## config.mk

```make
export PLATFORM = ihp-sg13g2
export DESIGN_NAME = vc_fifo
export DESIGN_NICKNAME = d
export VERILOG_FILES = /design/src/rtl/noc_pkg.sv /design/src/rtl/vc_fifo_ctrl.sv /design/src/rtl/vc_fifo.sv
export SDC_FILE = /design/constraint.sdc
export NUM_CORES = 1
export LEC_CHECK = 0
export BUFFER_PORTS_ARGS = -buffer_cell sg13g2_buf_2
export CAP_MARGIN = 20
export CORE_MARGIN = 25
export CORE_UTILIZATION = 50
export CTS_BUF_LIST = sg13g2_buf_16
export CTS_CLUSTER_SIZE = 6
export DETAILED_ROUTE_END_ITERATION = 8
export GPL_TIMING_DRIVEN = 0
export PLACE_DENSITY = 0.68
export SETUP_SLACK_MARGIN = 0.4
export SYNTH_ARGS = -nofsm -noshare
export SYNTH_HDL_FRONTEND = slang
export SYNTH_SLANG_ARGS = --single-unit
export TNS_END_PERCENT = 20
```

## constraint.sdc

```tcl
create_clock -name clk -period 2.7 [get_ports clk]
set_input_delay 0.27 -clock clk [delete_from_list [all_inputs] [get_ports clk]]
set_output_delay 0.27 -clock clk [all_outputs]
set_load 0.05 [all_outputs]
```

## src/rtl/noc_pkg.sv

```systemverilog
// noc_pkg: shared router defaults (flit width, VC count, packet length),
// the VC index width helper and the flit type.
// Imported by vc_fifo and vc_fifo_ctrl.
package noc_pkg;

  localparam int DATA_W_DEF  = 33;
  localparam int NUM_VC_DEF  = 4;
  localparam int PKT_LEN_DEF = 4;

  // A single VC still needs a 1-bit select so the port never collapses to 0 bits.
  function automatic int vc_w(input int n);
    return (n > 1) ? $clog2(n) : 1;
  endfunction

  typedef logic [DATA_W_DEF-1:0] flit_t;

endpackage

```

## src/rtl/vc_fifo_ctrl.sv

```systemverilog
// vc_fifo_ctrl: pointer and occupancy bookkeeping for one virtual channel.
// Latency: pointers and cnt update on the edge after push/pop; flags are combinational from cnt.
// Backpressure: none internally; the caller only asserts push/pop once it has accepted them.
// Ports: clk, rst (sync, active-high), push, pop, rd_ptr/wr_ptr (storage offsets), empty, full, ordy.
module vc_fifo_ctrl
  import noc_pkg::*;
#(
  parameter  int DEPTH   = 8,
  parameter  int PKT_LEN = PKT_LEN_DEF,
  localparam int PW      = $clog2(DEPTH),
  localparam int CW      = $clog2(DEPTH + 1)
) (
  input  logic          clk,
  input  logic          rst,
  input  logic          push,
  input  logic          pop,
  output logic [PW-1:0] rd_ptr,
  output logic [PW-1:0] wr_ptr,
  output logic          empty,
  output logic          full,
  output logic          ordy
);

  localparam logic [PW-1:0] PTR_LAST = PW'(DEPTH - 1);
  localparam logic [CW-1:0] CNT_MAX  = CW'(DEPTH);
  localparam logic [CW-1:0] PKT_C    = CW'(PKT_LEN);

  logic [CW-1:0] cnt;
  logic [CW-1:0] free_slots;

  always_ff @(posedge clk) begin
    if (rst) begin
      rd_ptr <= '0;
      wr_ptr <= '0;
      cnt    <= '0;
    end else begin
      // Explicit wrap: DEPTH need not be a power of two.
      if (push) wr_ptr <= (wr_ptr == PTR_LAST) ? '0 : wr_ptr + 1'b1;
      if (pop)  rd_ptr <= (rd_ptr == PTR_LAST) ? '0 : rd_ptr + 1'b1;
      if (push && !pop)      cnt <= cnt + 1'b1;
      else if (pop && !push) cnt <= cnt - 1'b1;
    end
  end

  // cnt never exceeds DEPTH, so this subtraction cannot underflow.
  assign free_slots = CNT_MAX - cnt;
  assign empty      = (cnt == '0);
  assign full       = (cnt == CNT_MAX);
  assign ordy       = (free_slots >= PKT_C);

endmodule

```

## src/rtl/vc_fifo.sv

```systemverilog
// vc_fifo: NUM_VC circular flit FIFOs of DEPTH entries sharing one storage array.
// Latency: write visible on rd_data one cycle later; first-word fall-through, no output register.
// Backpressure: writes to a full VC (without a same-VC pop) are dropped, reads of an empty VC ignored.
// Ports: clk, rst (sync, active-high), wr_en/wr_vc/wr_data, rd_en/rd_vc, rd_data,
//        per-VC empty/full/ordy, and sticky wr_err/rd_err when VC_FIFO_ERR_EN is defined.
module vc_fifo
  import noc_pkg::*;
#(
  parameter  int DATA_W  = DATA_W_DEF,
  parameter  int NUM_VC  = NUM_VC_DEF,
  parameter  int DEPTH   = 8,
  parameter  int PKT_LEN = PKT_LEN_DEF,
  localparam int VC_W    = vc_w(NUM_VC)
) (
  input  logic              clk,
  input  logic              rst,
  input  logic              wr_en,
  input  logic [VC_W-1:0]   wr_vc,
  input  logic [DATA_W-1:0] wr_data,
  input  logic              rd_en,
  input  logic [VC_W-1:0]   rd_vc,
  output logic [DATA_W-1:0] rd_data,
  output logic [NUM_VC-1:0] empty,
  output logic [NUM_VC-1:0] full,
  output logic [NUM_VC-1:0] ordy
`ifdef VC_FIFO_ERR_EN
  ,
  output logic              wr_err,
  output logic              rd_err
`endif
);

  localparam int PW = $clog2(DEPTH);
  localparam int AW = $clog2(NUM_VC * DEPTH);

  logic [PW-1:0]     rd_ptr_a [NUM_VC];
  logic [PW-1:0]     wr_ptr_a [NUM_VC];
  logic [NUM_VC-1:0] push;
  logic [NUM_VC-1:0] pop;

  logic              rd_vc_ok, wr_vc_ok;
  logic              rd_empty;
  logic              rd_ok, wr_ok;
  logic [PW-1:0]     rd_ptr_sel, wr_ptr_sel;
  logic [AW-1:0]     rd_addr, wr_addr;

  logic [DATA_W-1:0] mem [NUM_VC * DEPTH];

  // Out-of-range VC indices behave like an empty (read) or full (write) VC.
  assign rd_vc_ok = ({1'b0, rd_vc} < (VC_W + 1)'(NUM_VC));
  assign wr_vc_ok = ({1'b0, wr_vc} < (VC_W + 1)'(NUM_VC));
  assign rd_empty = rd_vc_ok ? empty[rd_vc] : 1'b1;

  // Requests are ignored during the reset cycle.
  assign rd_ok = rd_en && !rd_empty && !rst;
  // A full VC can still take a write in the cycle it is popped.
  assign wr_ok = wr_en && wr_vc_ok && !rst &&
                 (!full[wr_vc] || (rd_ok && (rd_vc == wr_vc)));

  assign rd_ptr_sel = rd_vc_ok ? rd_ptr_a[rd_vc] : '0;
  assign wr_ptr_sel = wr_vc_ok ? wr_ptr_a[wr_vc] : '0;
  assign rd_addr    = AW'(int'(rd_vc) * DEPTH + int'(rd_ptr_sel));
  assign wr_addr    = AW'(int'(wr_vc) * DEPTH + int'(wr_ptr_sel));

  for (genvar v = 0; v < NUM_VC; v++) begin : g_vc
    assign push[v] = wr_ok && (wr_vc == VC_W'(v));
    assign pop[v]  = rd_ok && (rd_vc == VC_W'(v));

    vc_fifo_ctrl #(
      .DEPTH   (DEPTH),
      .PKT_LEN (PKT_LEN)
    ) u_ctrl (
      .clk    (clk),
      .rst    (rst),
      .push   (push[v]),
      .pop    (pop[v]),
      .rd_ptr (rd_ptr_a[v]),
      .wr_ptr (wr_ptr_a[v]),
      .empty  (empty[v]),
      .full   (full[v]),
      .ordy   (ordy[v])
    );
  end

  // Storage is never cleared; the empty gate on rd_data hides stale entries.
  always_ff @(posedge clk) begin
    if (wr_ok) mem[wr_addr] <= wr_data;
  end

  assign rd_data = rd_empty ? '0 : mem[rd_addr];

`ifdef VC_FIFO_ERR_EN
  always_ff @(posedge clk) begin
    if (rst) begin
      wr_err <= 1'b0;
      rd_err <= 1'b0;
    end else begin
      if (wr_en && !wr_ok) wr_err <= 1'b1;
      if (rd_en && !rd_ok) rd_err <= 1'b1;
    end
  end
`endif

endmodule

```

==> run summary, run 1 <==
### STA
- **Final Critical Period** 2.64 ns
- **upper clock frequency limit** 379 MHz
- **number of setup violations in the final report** 0
- **number of max-fanout violations in the final report** 1
- **relative slew slack** 78.9%
- **Worst Slack Setup Final** 0.0623 ns
- **transition time of the tightest slew-check pin** 0.528 ns
- **RSZ-0062 raised after global routing** yes
- **total negative slack** 0 ns
- **clock tree skew after final layout** 0.00979 ns
- **final worst path period share** 97.7%
- **final hold viol count** 0
- **max-slew violation total from the final report** 0

### CTS
- **Clock Latency Late Sink** 0.43 ns
- **buffer cell driving the clock tree root** buf_16
- **clock buffer depth** 4
- **total clock buffers created by CTS** 232
- **clock input transition at the sequential cells of the worst setup and hold paths** 0.02 ns
- **Clock Sink Count** 1,096
- **number of H-tree branching levels** 5
- **TritonCTS clock tree** done

### Place
- **worst slack at placement** -1.02 ns
- **Placement Cell Area** 0.108 mm²
- **I/O Buffers** 46
- **global placer's final weighted congestion** 0.476
- **hpwl dp** 187,000 µm

### Floorplanning
- **Die Span X** 490 µm
- **Die Outline Area** 0.241 mm²
- **overall die height** 490 µm
- **Starting Density** 50.3%
- **number of well taps** 0
- **count of boundary I/O pins** 86
- **standard-cell rows** 116
- **placeable core area** 0.193 mm²

### Worst setup path
- **minimum setup slack among reg-to-reg paths** 0.47 ns
- **worst flop-to-flop path startpoint** g_vc[3].u_ctrl.cnt[0]
- **worst reg2reg endpoint** mem[29][12]
- **CP cell instances** buf_2 -> mux4_1 -> buf_8 -> buf_2 -> buf_8 -> mux2_2 -> nand2_1 -> nand3_1 -> a221oi_1 -> a21oi_2 -> buf_8
- **Setup crit end kind** primary output
- **worst endpoint data arrival time** 2.37 ns
- **slowest cell on the critical path** mux4_1
- **Bufs and invs on worst path** 5
- **startpoint-to-endpoint class of the critical path** reg2out
- **number of cells traversed by the worst register-to-register path** 13
- **cell class contributing the biggest share of worst-path delay** buffers and inverters
- **Worst setup SP type** flip-flop
- **worst-path maximum fanout** 8
- **most frequent CP cell** buf_8
- **CP peak stage delay** 0.28 ns
- **Critical Path RT** 2.43 ns

### Final layout
- **Fillers** 8,536
- **finished layout cell area** 0.124 mm²
- **share of cells above drive strength 1** 16.4%
- **Area growth, synth to finish** 27.8%
- **Antenna diodes** 0
- **core utilization of the finished layout** 64.3%
- **number of nets in the layout** 5,852

### Drt
- **overall via count from detail_route** 35,672
- **total wire length** 238,000 µm
- **post-detailed-route DRC marker count** 0
- **Via density** 6.13
- **violation count after the first detailed-route iteration** 1,987
- **wire per inst** 41.0 µm
- **router iterations before antenna repair** 5
- **amount of wire on Metal4 after detailed routing** 7350 µm
- **post-route antenna net violation count** 0
- **wire length on Metal3** 114,000 µm
- **WL Metal2** 115,000 µm

### Power
- **power density relative to cell area** 357 mW/mm²
- **Total Power** 44,200 µW
- **Leak Pwr** 5.40 µW
- **worst voltage drop across the vdd grid** 9.44 mV

### Run status
- **violations in the final reports** max-fanout violations
- **outcome** finished with violations

### GRT
- **overall overflow remaining after global route** 0
- **global-route wire length before repair** 333,000 µm
- **total routing usage reported by global routing** 12.5%
- **pin count of the biggest net entering global routing** 17
- **via count of the first global-routing pass** 37,594
- **antenna violations before repair** 1

### Synth
- **Syn. warnings** 1
- **top post-synthesis cells by count** mux2_1, dfrbpq_1, buf_1
- **proportion of synthesized chip area in sequential cells** 55.4%
- **library cell with the highest instance count after synthesis** mux2_1
- **post-synthesis instance total** 4,049
- **number of unique standard cell types used by synthesis** 36
- **area share of the largest cell type after synthesis** 55.4%
- **post-synthesis area per instance** 24.0 µm²
- **cell taking the most area after synthesis** dfrbpq_1
- **main area contributors after synthesis** dfrbpq_1, mux2_1, mux4_1
- **prevailing post-synth register cell** dfrbpq_1
- **netlist area before placement** 0.0970 mm²
- **register bit count reported by yosys** 1,096

### Flow run
- **max-cap viol count** 0

### Worst hold path
- **endpoint of the worst hold-timing path** mem[9][32]
- **startpoint of the tightest hold check path** wr_data[32]
- **path category of the worst min-delay check** in2reg
- **Worst Hold Path Cells** 2

registers in the layout (all words and copies together), names as in the netlist:
register	cells
g_vc.u_ctrl.cnt	16
g_vc.u_ctrl.wr_ptr	12
g_vc.u_ctrl.rd_ptr	12
mem	1056
power by group:
group,switching (µW),internal [µW],total [µW]
combinational,1130,1050,2170
sequential,282,23100,23400
clock,5740,13000,18700
layout by cell type, fill, tap and decap left out, drive strengths merged, types with 18 or more instances in the layout:
| cell | n |
|---|---|
| nor3 | 89 |
| tiehi | 1096 |
| mux2 | 1400 |
| mux4 | 74 |
| a21oi | 182 |
| xnor2 | 24 |
| o21ai | 75 |
| dfrbpq | 1096 |
| inv | 38 |
| nand2b | 18 |
| nand2 | 157 |
| a22oi | 69 |
| nand4 | 22 |
| and4 | 34 |
| nor4 | 35 |
| buf | 1146 |
| nor2 | 199 |
how the worst max path moves through the flow:
stage	startpoint	end	slack, ns	cells after the start
floorplan	rd_vc[0]	rd_data[10]	0.77	11
global placement	rd_vc[0]	rd_data[12]	-0.11	11
finish	g_vc[0].u_ctrl.rd_ptr[0]	rd_data[31]	0.06	11
global route	g_vc[2].u_ctrl.rd_ptr[2]	rd_data[31]	-0.1	15
detailed placement	g_vc[2].u_ctrl.rd_ptr[2]	rd_data[31]	-1.02	14
CTS	g_vc[1].u_ctrl.rd_ptr[0]	rd_data[31]	0.02	10
cells by family after synthesis:
family	Yosys count	share of synthesized area, %
AO/OA/AOI/OAI	328	3.21
XOR/XNOR	25	0.374
AND/OR/NAND/NOR	607	5.45
multiplexers	1474	29.1
other	1	0.00748
buffers and inverters	518	6.51
flip-flops	1096	55.4
stage by stage:
stage | hold WS [ns] | std cells
after floorplan | 0.264 | 5144
after global placement | 0.284 | 5190
after detailed placement | 0.287 | 5518
after CTS | 0.00154 | 5800
after global routing | 0.00204 | 5819
final | 0.116 | 5819
timing repair:
item / 4_1_cts / 5_1_grt
setup buffers: 36 / 14
endpoints found under the setup margin: 164 / 468
gates resized for setup: 589 / 125
pin swaps: 141 / 55
hold buffers: 4 / 5
endpoints found under the hold margin: 6 / 9
routing by layer:
| metal | vias up | global-route usage, % | part of all wire (%) |
|---|---|---|---|
| Metal2 | 16970 | 27.9 | 48 |
| Metal1 | 17788 | - | - |
| Metal4 | 50 | 0.419 | 3.1 |
| Metal3 | 864 | 22.0 | 48 |
| Metal5 | - | 0.308 | 0.74 |
cell type report:
type,instances,area (µm²),share of cell area [%]
flip-flops and latches,1096,53700,43.3
multi-input cells,2434,38100,30.8
clock buffers,241,10900,8.82
tie cells,1096,7950,6.42
plain buffers,481,7050,5.69
repair buffers,433,5950,4.80
inverters,37,223,0.180
clock inverters,1,7.26,0.00585
(Power assumes the default switching activity.)
==> run 2, diff against run 1 <==
--- a/config.mk
+++ b/config.mk
@@ -7,13 +7,15 @@
 export LEC_CHECK = 0
 export BUFFER_PORTS_ARGS = -buffer_cell sg13g2_buf_2
 export CAP_MARGIN = 20
+export CELL_PAD_IN_SITES_DETAIL_PLACEMENT = 0
+export CELL_PAD_IN_SITES_GLOBAL_PLACEMENT = 1
 export CORE_MARGIN = 25
 export CORE_UTILIZATION = 50
 export CTS_BUF_LIST = sg13g2_buf_16
 export CTS_CLUSTER_SIZE = 6
 export DETAILED_ROUTE_END_ITERATION = 8
 export GPL_TIMING_DRIVEN = 0
-export PLACE_DENSITY = 0.68
+export PLACE_DENSITY_LB_ADDON = 0.1
 export SETUP_SLACK_MARGIN = 0.4
 export SYNTH_ARGS = -nofsm -noshare
 export SYNTH_HDL_FRONTEND = slang
==> run 2 against run 1 <==
  * The flow finishes with violations (max-fanout violations, negative setup slack)
  * Utilization about the same
  * Highest routed layer unchanged
  * First-iteration DRC count is 3.9% lower
  * Cell count up 0.27%
  * Sequential power about the same
  * Setup slack got worse by 0.067 ns
==> run summary, run 2 (same netlist as run 1, synthesis figures left out) <==
### Power
- **Total Power** 44,200 µW, about the same
- **worst voltage drop across the vdd grid** 9.71 mV, was 9.44 mV
- **power density relative to cell area** 357 mW/mm², about the same
- **Leak Pwr** 5.35 µW, was 5.40 µW

### CTS
- **clock buffer depth** 4, unchanged
- **Clock Sink Count** 1,096, unchanged
- **clock input transition at the sequential cells of the worst setup and hold paths** 0.02 ns, about the same
- **Clock Latency Late Sink** 0.44 ns, was 0.43 ns
- **total clock buffers created by CTS** 232, unchanged
- **TritonCTS clock tree** done, unchanged
- **number of H-tree branching levels** 5, unchanged
- **buffer cell driving the clock tree root** buf_16, unchanged

### Worst setup path
- **cell class contributing the biggest share of worst-path delay** buffers and inverters, unchanged
- **startpoint-to-endpoint class of the critical path** reg2out, unchanged
- **slowest cell on the critical path** mux4_1, unchanged
- **worst-path maximum fanout** 8, unchanged
- **Worst setup SP type** flip-flop, unchanged
- **Setup crit end kind** primary output, unchanged
- **Bufs and invs on worst path** 5, unchanged
- **CP cell instances** buf_1 -> mux4_1 -> buf_4 -> buf_2 -> buf_4 -> mux2_1 -> nand2_1 -> nand3_1 -> a221oi_1 -> a21oi_2 -> buf_8, was buf_2 -> mux4_1 -> buf_8 -> buf_2 -> buf_8 -> mux2_2 -> nand2_1 -> nand3_1 -> a221oi_1 -> a21oi_2 -> buf_8
- **CP peak stage delay** 0.26 ns, was 0.28 ns
- **most frequent CP cell** buf_4, was buf_8
- **Critical Path RT** 2.43 ns, about the same
- **worst endpoint data arrival time** 2.43 ns, was 2.37 ns

### Flow run
- **max-cap viol count** 0, unchanged

### STA
- **Final Critical Period** 2.70 ns, was 2.64 ns
- **final hold viol count** 0, unchanged
- **RSZ-0062 raised after global routing** yes, unchanged
- **clock tree skew after final layout** 0.0232 ns, was 0.00979 ns
- **Worst Slack Setup Final** -0.00458 ns, was 0.0623 ns
- **relative slew slack** 77.3%, was 78.9%
- **number of setup violations in the final report** 1, was 0
- **final worst path period share** 100%, was 97.7%
- **upper clock frequency limit** 370 MHz, was 379 MHz
- **max-slew violation total from the final report** 0, unchanged
- **transition time of the tightest slew-check pin** 0.570 ns, was 0.528 ns
- **total negative slack** -0.00458 ns, was 0 ns
- **number of max-fanout violations in the final report** 1, unchanged

### Floorplanning
- **Die Outline Area** 0.241 mm², unchanged
- **Die Span X** 490 µm, unchanged
- **number of well taps** 0, unchanged
- **overall die height** 490 µm, unchanged
- **count of boundary I/O pins** 86, unchanged
- **placeable core area** 0.193 mm², unchanged
- **standard-cell rows** 116, unchanged
- **Starting Density** 50.3%, unchanged

### Drt
- **post-route antenna net violation count** 0, unchanged
- **post-detailed-route DRC marker count** 0, unchanged
- **violation count after the first detailed-route iteration** 1,910, was 1,987
- **Via density** 6.06, was 6.13
- **router iterations before antenna repair** 5, unchanged
- **overall via count from detail_route** 35,356, was 35,672
- **total wire length** 245,000 µm, was 238,000 µm
- **wire per inst** 42.0 µm, was 41.0 µm

### Place
- **hpwl dp** 192,000 µm, was 187,000 µm
- **I/O Buffers** 46, unchanged
- **global placer's final weighted congestion** 0.477, was 0.476

### Final layout
- **number of nets in the layout** 5,868, was 5,852
- **most frequent cells in the layout** mux2_1, tiehi, dfrbpq_1, buf_1, buf_16, unchanged
- **number of flip-flops under the largest register name** 1,056, unchanged
- **most common library cell in the layout ignoring fill and taps** mux2_1, unchanged
- **Fillers** 8,777, was 8,536
- **Antenna diodes** 0, unchanged
- **share of cells above drive strength 1** 15.9%, was 16.4%
- **largest reg by FF count** mem, unchanged
- **sequential standard cell area** 0.0537 mm², unchanged
- **Area growth, synth to finish** 27.7%, was 27.8%
- **registers with the most flip-flops** mem (1056), g_vc.u_ctrl.cnt (16), unchanged
- **combined area of the multi-input logic cells** 0.0382 mm², was 0.0381 mm²

### GRT
- **antenna violations before repair** 2, was 1
- **via count of the first global-routing pass** 37,459, was 37,594
- **total routing usage reported by global routing** 12.9%, was 12.5%
- **overall overflow remaining after global route** 0, unchanged
- **pin count of the biggest net entering global routing** 17, unchanged
- **global-route wire length before repair** 339,000 µm, was 333,000 µm

### Run status
- **outcome** finished with violations, unchanged
- **violations in the final reports** max-fanout violations, negative setup slack, was max-fanout violations

### Worst hold path
- **path category of the worst min-delay check** in2reg, unchanged

==> run 2: cell type report <==
cell class,instances,area share [%]
Tie cell,1096,6.42
Multi-Input combinational cell,2434,30.8
Sequential cell,1096,43.3
Timing Repair Buffer,449,4.78
Buffer,481,5.66
Inverter,37,0.183
Clock buffer,241,8.82
Clock inverter,1,0.00586
==> run 2: worst register-to-register path: cells and delay by family (launching register included) <==
kind	cells	stage delay (ns)
flip-flops	1	0.20
multiplexers	2	0.40
buffers and inverters	9	1.10
AND/OR/NAND/NOR	4	0.41
==> run 2: final timing paths <==
path	cells past startpoint	slack (ns)	from	endpoint
worst max-delay path	11	-0.005	g_vc[3].u_ctrl.rd_ptr[0]	rd_data[31]
worst max register to register	15	0.49	g_vc[3].u_ctrl.cnt[0]	mem[15][22]
worst min-delay path	2	0.12	wr_data[31]	mem[31][31]
worst min register to register	2	0.29	g_vc[2].u_ctrl.wr_ptr[2]	g_vc[2].u_ctrl.wr_ptr[2]
==> run 2: repair_timing <==
| action | 4_1_cts | 5_1_grt |
|---|---|---|
| pin swaps | 114 | 53 |
| cloned | 0 | 0 |
| setup buffers | 36 | 18 |
| endpoints found under the hold margin | 15 | 24 |
| resized for setup | 564 | 107 |
| hold buffers | 9 | 12 |
| setup endpoints to repair | 109 | 262 |
==> run 2: per-stage QoR <==
step                      area (µm²)  hold slack (ns)  instances  utilization, %  setup WS, ns
after global routing          124000         0.000467       5835            64.3        -0.182
after global placement        105000            0.282       5190            54.7        -0.178
after floorplan               105000            0.264       5144               -         0.765
after CTS                     123000         0.000818       5805            63.8       -0.0904
final                         124000            0.117       5835            64.3      -0.00458
after detailed placement      108000            0.285       5518            55.9         -1.02
==> run 2: layer usage <==
layer   vias to the layer above  global-route usage [%]  routed length (µm)
Metal1                    17794                       -                   -
Metal3                      704                    23.1              120000
Metal5                        -                  0.0655                 613
Metal4                       22                   0.625                7290
Metal2                    16836                    28.2              117000
==> run 2: power by group <==
group / internal (µW) / switching (µW) / total (µW)
clock network: 13000 / 5690 / 18700
logic: 1050 / 1120 / 2170
registers: 23100 / 275 / 23400
==> run 3, diff against run 2 <==
==> constraint.sdc (replaced) <==
create_clock -name clk -period 2.5 [get_ports clk]
set_input_delay 0.25 -clock clk [delete_from_list [all_inputs] [get_ports clk]]
set_output_delay 0.25 -clock clk [all_outputs]
set_load 0.05 [all_outputs]
==> run 3 against run 2 <==
  * The flow still finishes with violations (max-fanout violations, negative setup slack)
  * Global-route usage barely moved
  * Setup slack worse by 0.23 ns
  * Utilization rose by 0.46 points
  * First-iteration DRC count is 5.4% lower
==> run summary, run 3 (same netlist as run 1, synthesis figures left out) <==
### Run status
- **outcome** finished with violations, unchanged
- **violations in the final reports** max-fanout violations, negative setup slack, unchanged

### GRT
- **total routing usage reported by global routing** 12.9%, about the same
- **overall overflow remaining after global route** 0, unchanged
- **pin count of the biggest net entering global routing** 17, unchanged
- **antenna violations before repair** 1, was 2
- **global-route wire length before repair** 340,000 µm, was 339,000 µm
- **via count of the first global-routing pass** 37,573, was 37,459

### Drt
- **violation count after the first detailed-route iteration** 1,807, was 1,910
- **WL Metal2** 118,000 µm, was 117,000 µm
- **wire length on Metal3** 120,000 µm, about the same
- **total wire length** 246,000 µm, was 245,000 µm
- **Via density** 6.05, was 6.06
- **wire per inst** 41.9 µm, was 42.0 µm
- **post-detailed-route DRC marker count** 0, unchanged
- **router iterations before antenna repair** 5, unchanged
- **overall via count from detail_route** 35,468, was 35,356
- **amount of wire on Metal4 after detailed routing** 7020 µm, was 7290 µm
- **post-route antenna net violation count** 0, unchanged

### STA
- **final hold viol count** 0, unchanged
- **RSZ-0062 raised after global routing** yes, unchanged
- **upper clock frequency limit** 366 MHz
- **max-slew violation total from the final report** 0, unchanged
- **Worst Hold Margin** 0.138 ns, was 0.117 ns
- **Final Critical Period** 2.73 ns
- **relative slew slack** 77.7%, was 77.3%
- **total negative slack** -2.63 ns, was -0.00458 ns
- **number of max-fanout violations in the final report** 1, unchanged
- **final worst path period share** 109%
- **transition time of the tightest slew-check pin** 0.559 ns, was 0.570 ns
- **number of setup violations in the final report** 30, was 1
- **clock tree skew after final layout** 0.0218 ns, was 0.0232 ns
- **Worst Slack Setup Final** -0.235 ns, was -0.00458 ns

### Floorplanning
- **placeable core area** 0.193 mm², unchanged
- **count of boundary I/O pins** 86, unchanged
- **Die Span X** 490 µm, unchanged
- **Starting Density** 50.3%, unchanged
- **number of well taps** 0, unchanged
- **overall die height** 490 µm, unchanged
- **standard-cell rows** 116, unchanged
- **Die Outline Area** 0.241 mm², unchanged

### Power
- **Leak Pwr** 5.33 µW, was 5.35 µW
- **power density relative to cell area** 383 mW/mm², was 357 mW/mm²
- **worst voltage drop across the vdd grid** 10.5 mV, was 9.71 mV

### CTS
- **Clock Latency Late Sink** 0.43 ns, was 0.44 ns
- **clock buffer depth** 4, unchanged
- **Clock Sink Count** 1,096, unchanged
- **total clock buffers created by CTS** 232, unchanged
- **buffer cell driving the clock tree root** buf_16, unchanged
- **clock input transition at the sequential cells of the worst setup and hold paths** 0.02 ns, about the same
- **number of H-tree branching levels** 5, unchanged
- **TritonCTS clock tree** done, unchanged

### Final layout
- **most common library cell in the layout ignoring fill and taps** mux2_1, unchanged
- **registers with the most flip-flops** mem (1056), g_vc.u_ctrl.cnt (16), unchanged
- **combined area of the multi-input logic cells** 0.0382 mm², about the same
- **finished layout cell area** 0.125 mm², was 0.124 mm²
- **number of nets in the layout** 5,892, was 5,868
- **sequential standard cell area** 0.0537 mm², about the same
- **most frequent cells in the layout** mux2_1, tiehi, dfrbpq_1, buf_1, buf_16, unchanged
- **Antenna diodes** 0, unchanged
- **number of flip-flops under the largest register name** 1,056, unchanged
- **largest reg by FF count** mem, unchanged
- **Fillers** 8,693, was 8,777
- **share of cells above drive strength 1** 16.8%, was 15.9%
- **Area growth, synth to finish** 28.7%, was 27.7%

### Worst hold path
- **path category of the worst min-delay check** in2reg, unchanged
- **Worst Hold Path Cells** 2, unchanged
- **startpoint of the tightest hold check path** wr_data[4], was wr_data[31]
- **endpoint of the worst hold-timing path** mem[30][4], was mem[31][31]

### Worst setup path
- **minimum setup slack among reg-to-reg paths** 0.43 ns, was 0.49 ns
- **Worst setup SP type** input pin, was flip-flop
- **worst flop-to-flop path startpoint** g_vc[3].u_ctrl.cnt[0], unchanged
- **worst endpoint data arrival time** 2.48 ns, was 2.43 ns
- **number of cells traversed by the worst register-to-register path** 15, unchanged
- **startpoint-to-endpoint class of the critical path** in2out, was reg2out
- **Setup crit end kind** primary output, unchanged
- **Critical Path RT** 2.25 ns, was 2.43 ns
- **worst reg2reg endpoint** mem[17][10], was mem[15][22]
- **worst-path maximum fanout** 8, unchanged

### Place
- **Placement Cell Area** 0.108 mm², unchanged
- **worst slack at placement** -1.20 ns, was -1.02 ns
- **hpwl dp** 192,000 µm, unchanged
- **global placer's final weighted congestion** 0.477, unchanged
- **I/O Buffers** 46, unchanged

### Flow run
- **max-cap viol count** 0, unchanged

==> run 3: changes by cell type in the layout (fill, tap and decap cells not counted), moves of 5 or more <==
cell,delta
a21oi_1,-8
buf_1,-28
buf_4,+29
buf_8,+20
a21oi_2,+8
buf_2,-5
dlygate4sd3_1,+6
==> run 3: metal layers <==
| metal | part of all wire [%] | track usage (%) |
|---|---|---|
| Metal2 | 48 | 28.3 |
| Metal3 | 49 | 23.0 |
| Metal4 | 2.9 | 0.637 |
| Metal5 | 0.19 | 0.102 |
==> run 3: area by class of cell <==
class	count	share of cell area (%)
Sequential cell	1096	43.0
Clock buffer	241	8.76
Timing Repair Buffer	473	5.36
Multi-Input combinational cell	2434	30.6
Tie cell	1096	6.37
Clock inverter	1	0.00582
Inverter	37	0.179
Buffer	481	5.67
==> run 3: how the worst max path moves through the flow <==
stage	from	endpoint	slack [ns]
2_1_floorplan	rd_vc[0]	rd_data[10]	0.61
3_3_place_gp	rd_vc[0]	rd_data[11]	-0.34
3_5_place_dp	g_vc[2].u_ctrl.rd_ptr[2]	rd_data[31]	-1.20
4_1_cts	g_vc[2].u_ctrl.rd_ptr[2]	rd_data[31]	-0.27
5_1_grt	g_vc[2].u_ctrl.rd_ptr[2]	rd_data[31]	-0.36
6_report	rd_vc[0]	rd_data[11]	-0.23
==> run 3: stage by stage <==
stage          power (µW)  util [%]  std cells
2_1_floorplan       26900         -       5144
3_3_place_gp        27400      54.7       5190
3_5_place_dp        27500      55.9       5518
4_1_cts             47700      64.2       5827
5_1_grt             48700      64.7       5859
6_report            47800      64.7       5859
==> run 3: report_power, final <==
| group | switching, µW | total, µW | internal (µW) |
|---|---|---|---|
| clock | 6180 | 20200 | 14000 |
| combinational | 1220 | 2360 | 1150 |
| sequential | 299 | 25200 | 24900 |
| total | 7690 | 47800 | 40100 |
==> run 3: what timing repair did <==
| item | in CTS | in global routing |
|---|---|---|
| gates cloned | 0 | 0 |
| hold buffers | 16 | 11 |
| resized for setup | 661 | 125 |
| pin swaps | 134 | 66 |
| setup buffers | 51 | 21 |
| endpoints found under the setup margin | 564 | 674 |
| hold endpoints to repair | 30 | 20 |
==> run 3: worst max-delay path: stages <==
cell and delay (ns):
buf_4 0.11, buf_4 0.12, buf_2 0.15, nand2b_1 0.08
buf_1 0.15, nor2_1 0.18, buf_2 0.24, buf_1 0.29
buf_4 0.27, o21ai_1 0.11, a21oi_2 0.14, nor4_2 0.09
a21oi_2 0.16, buf_8 0.14
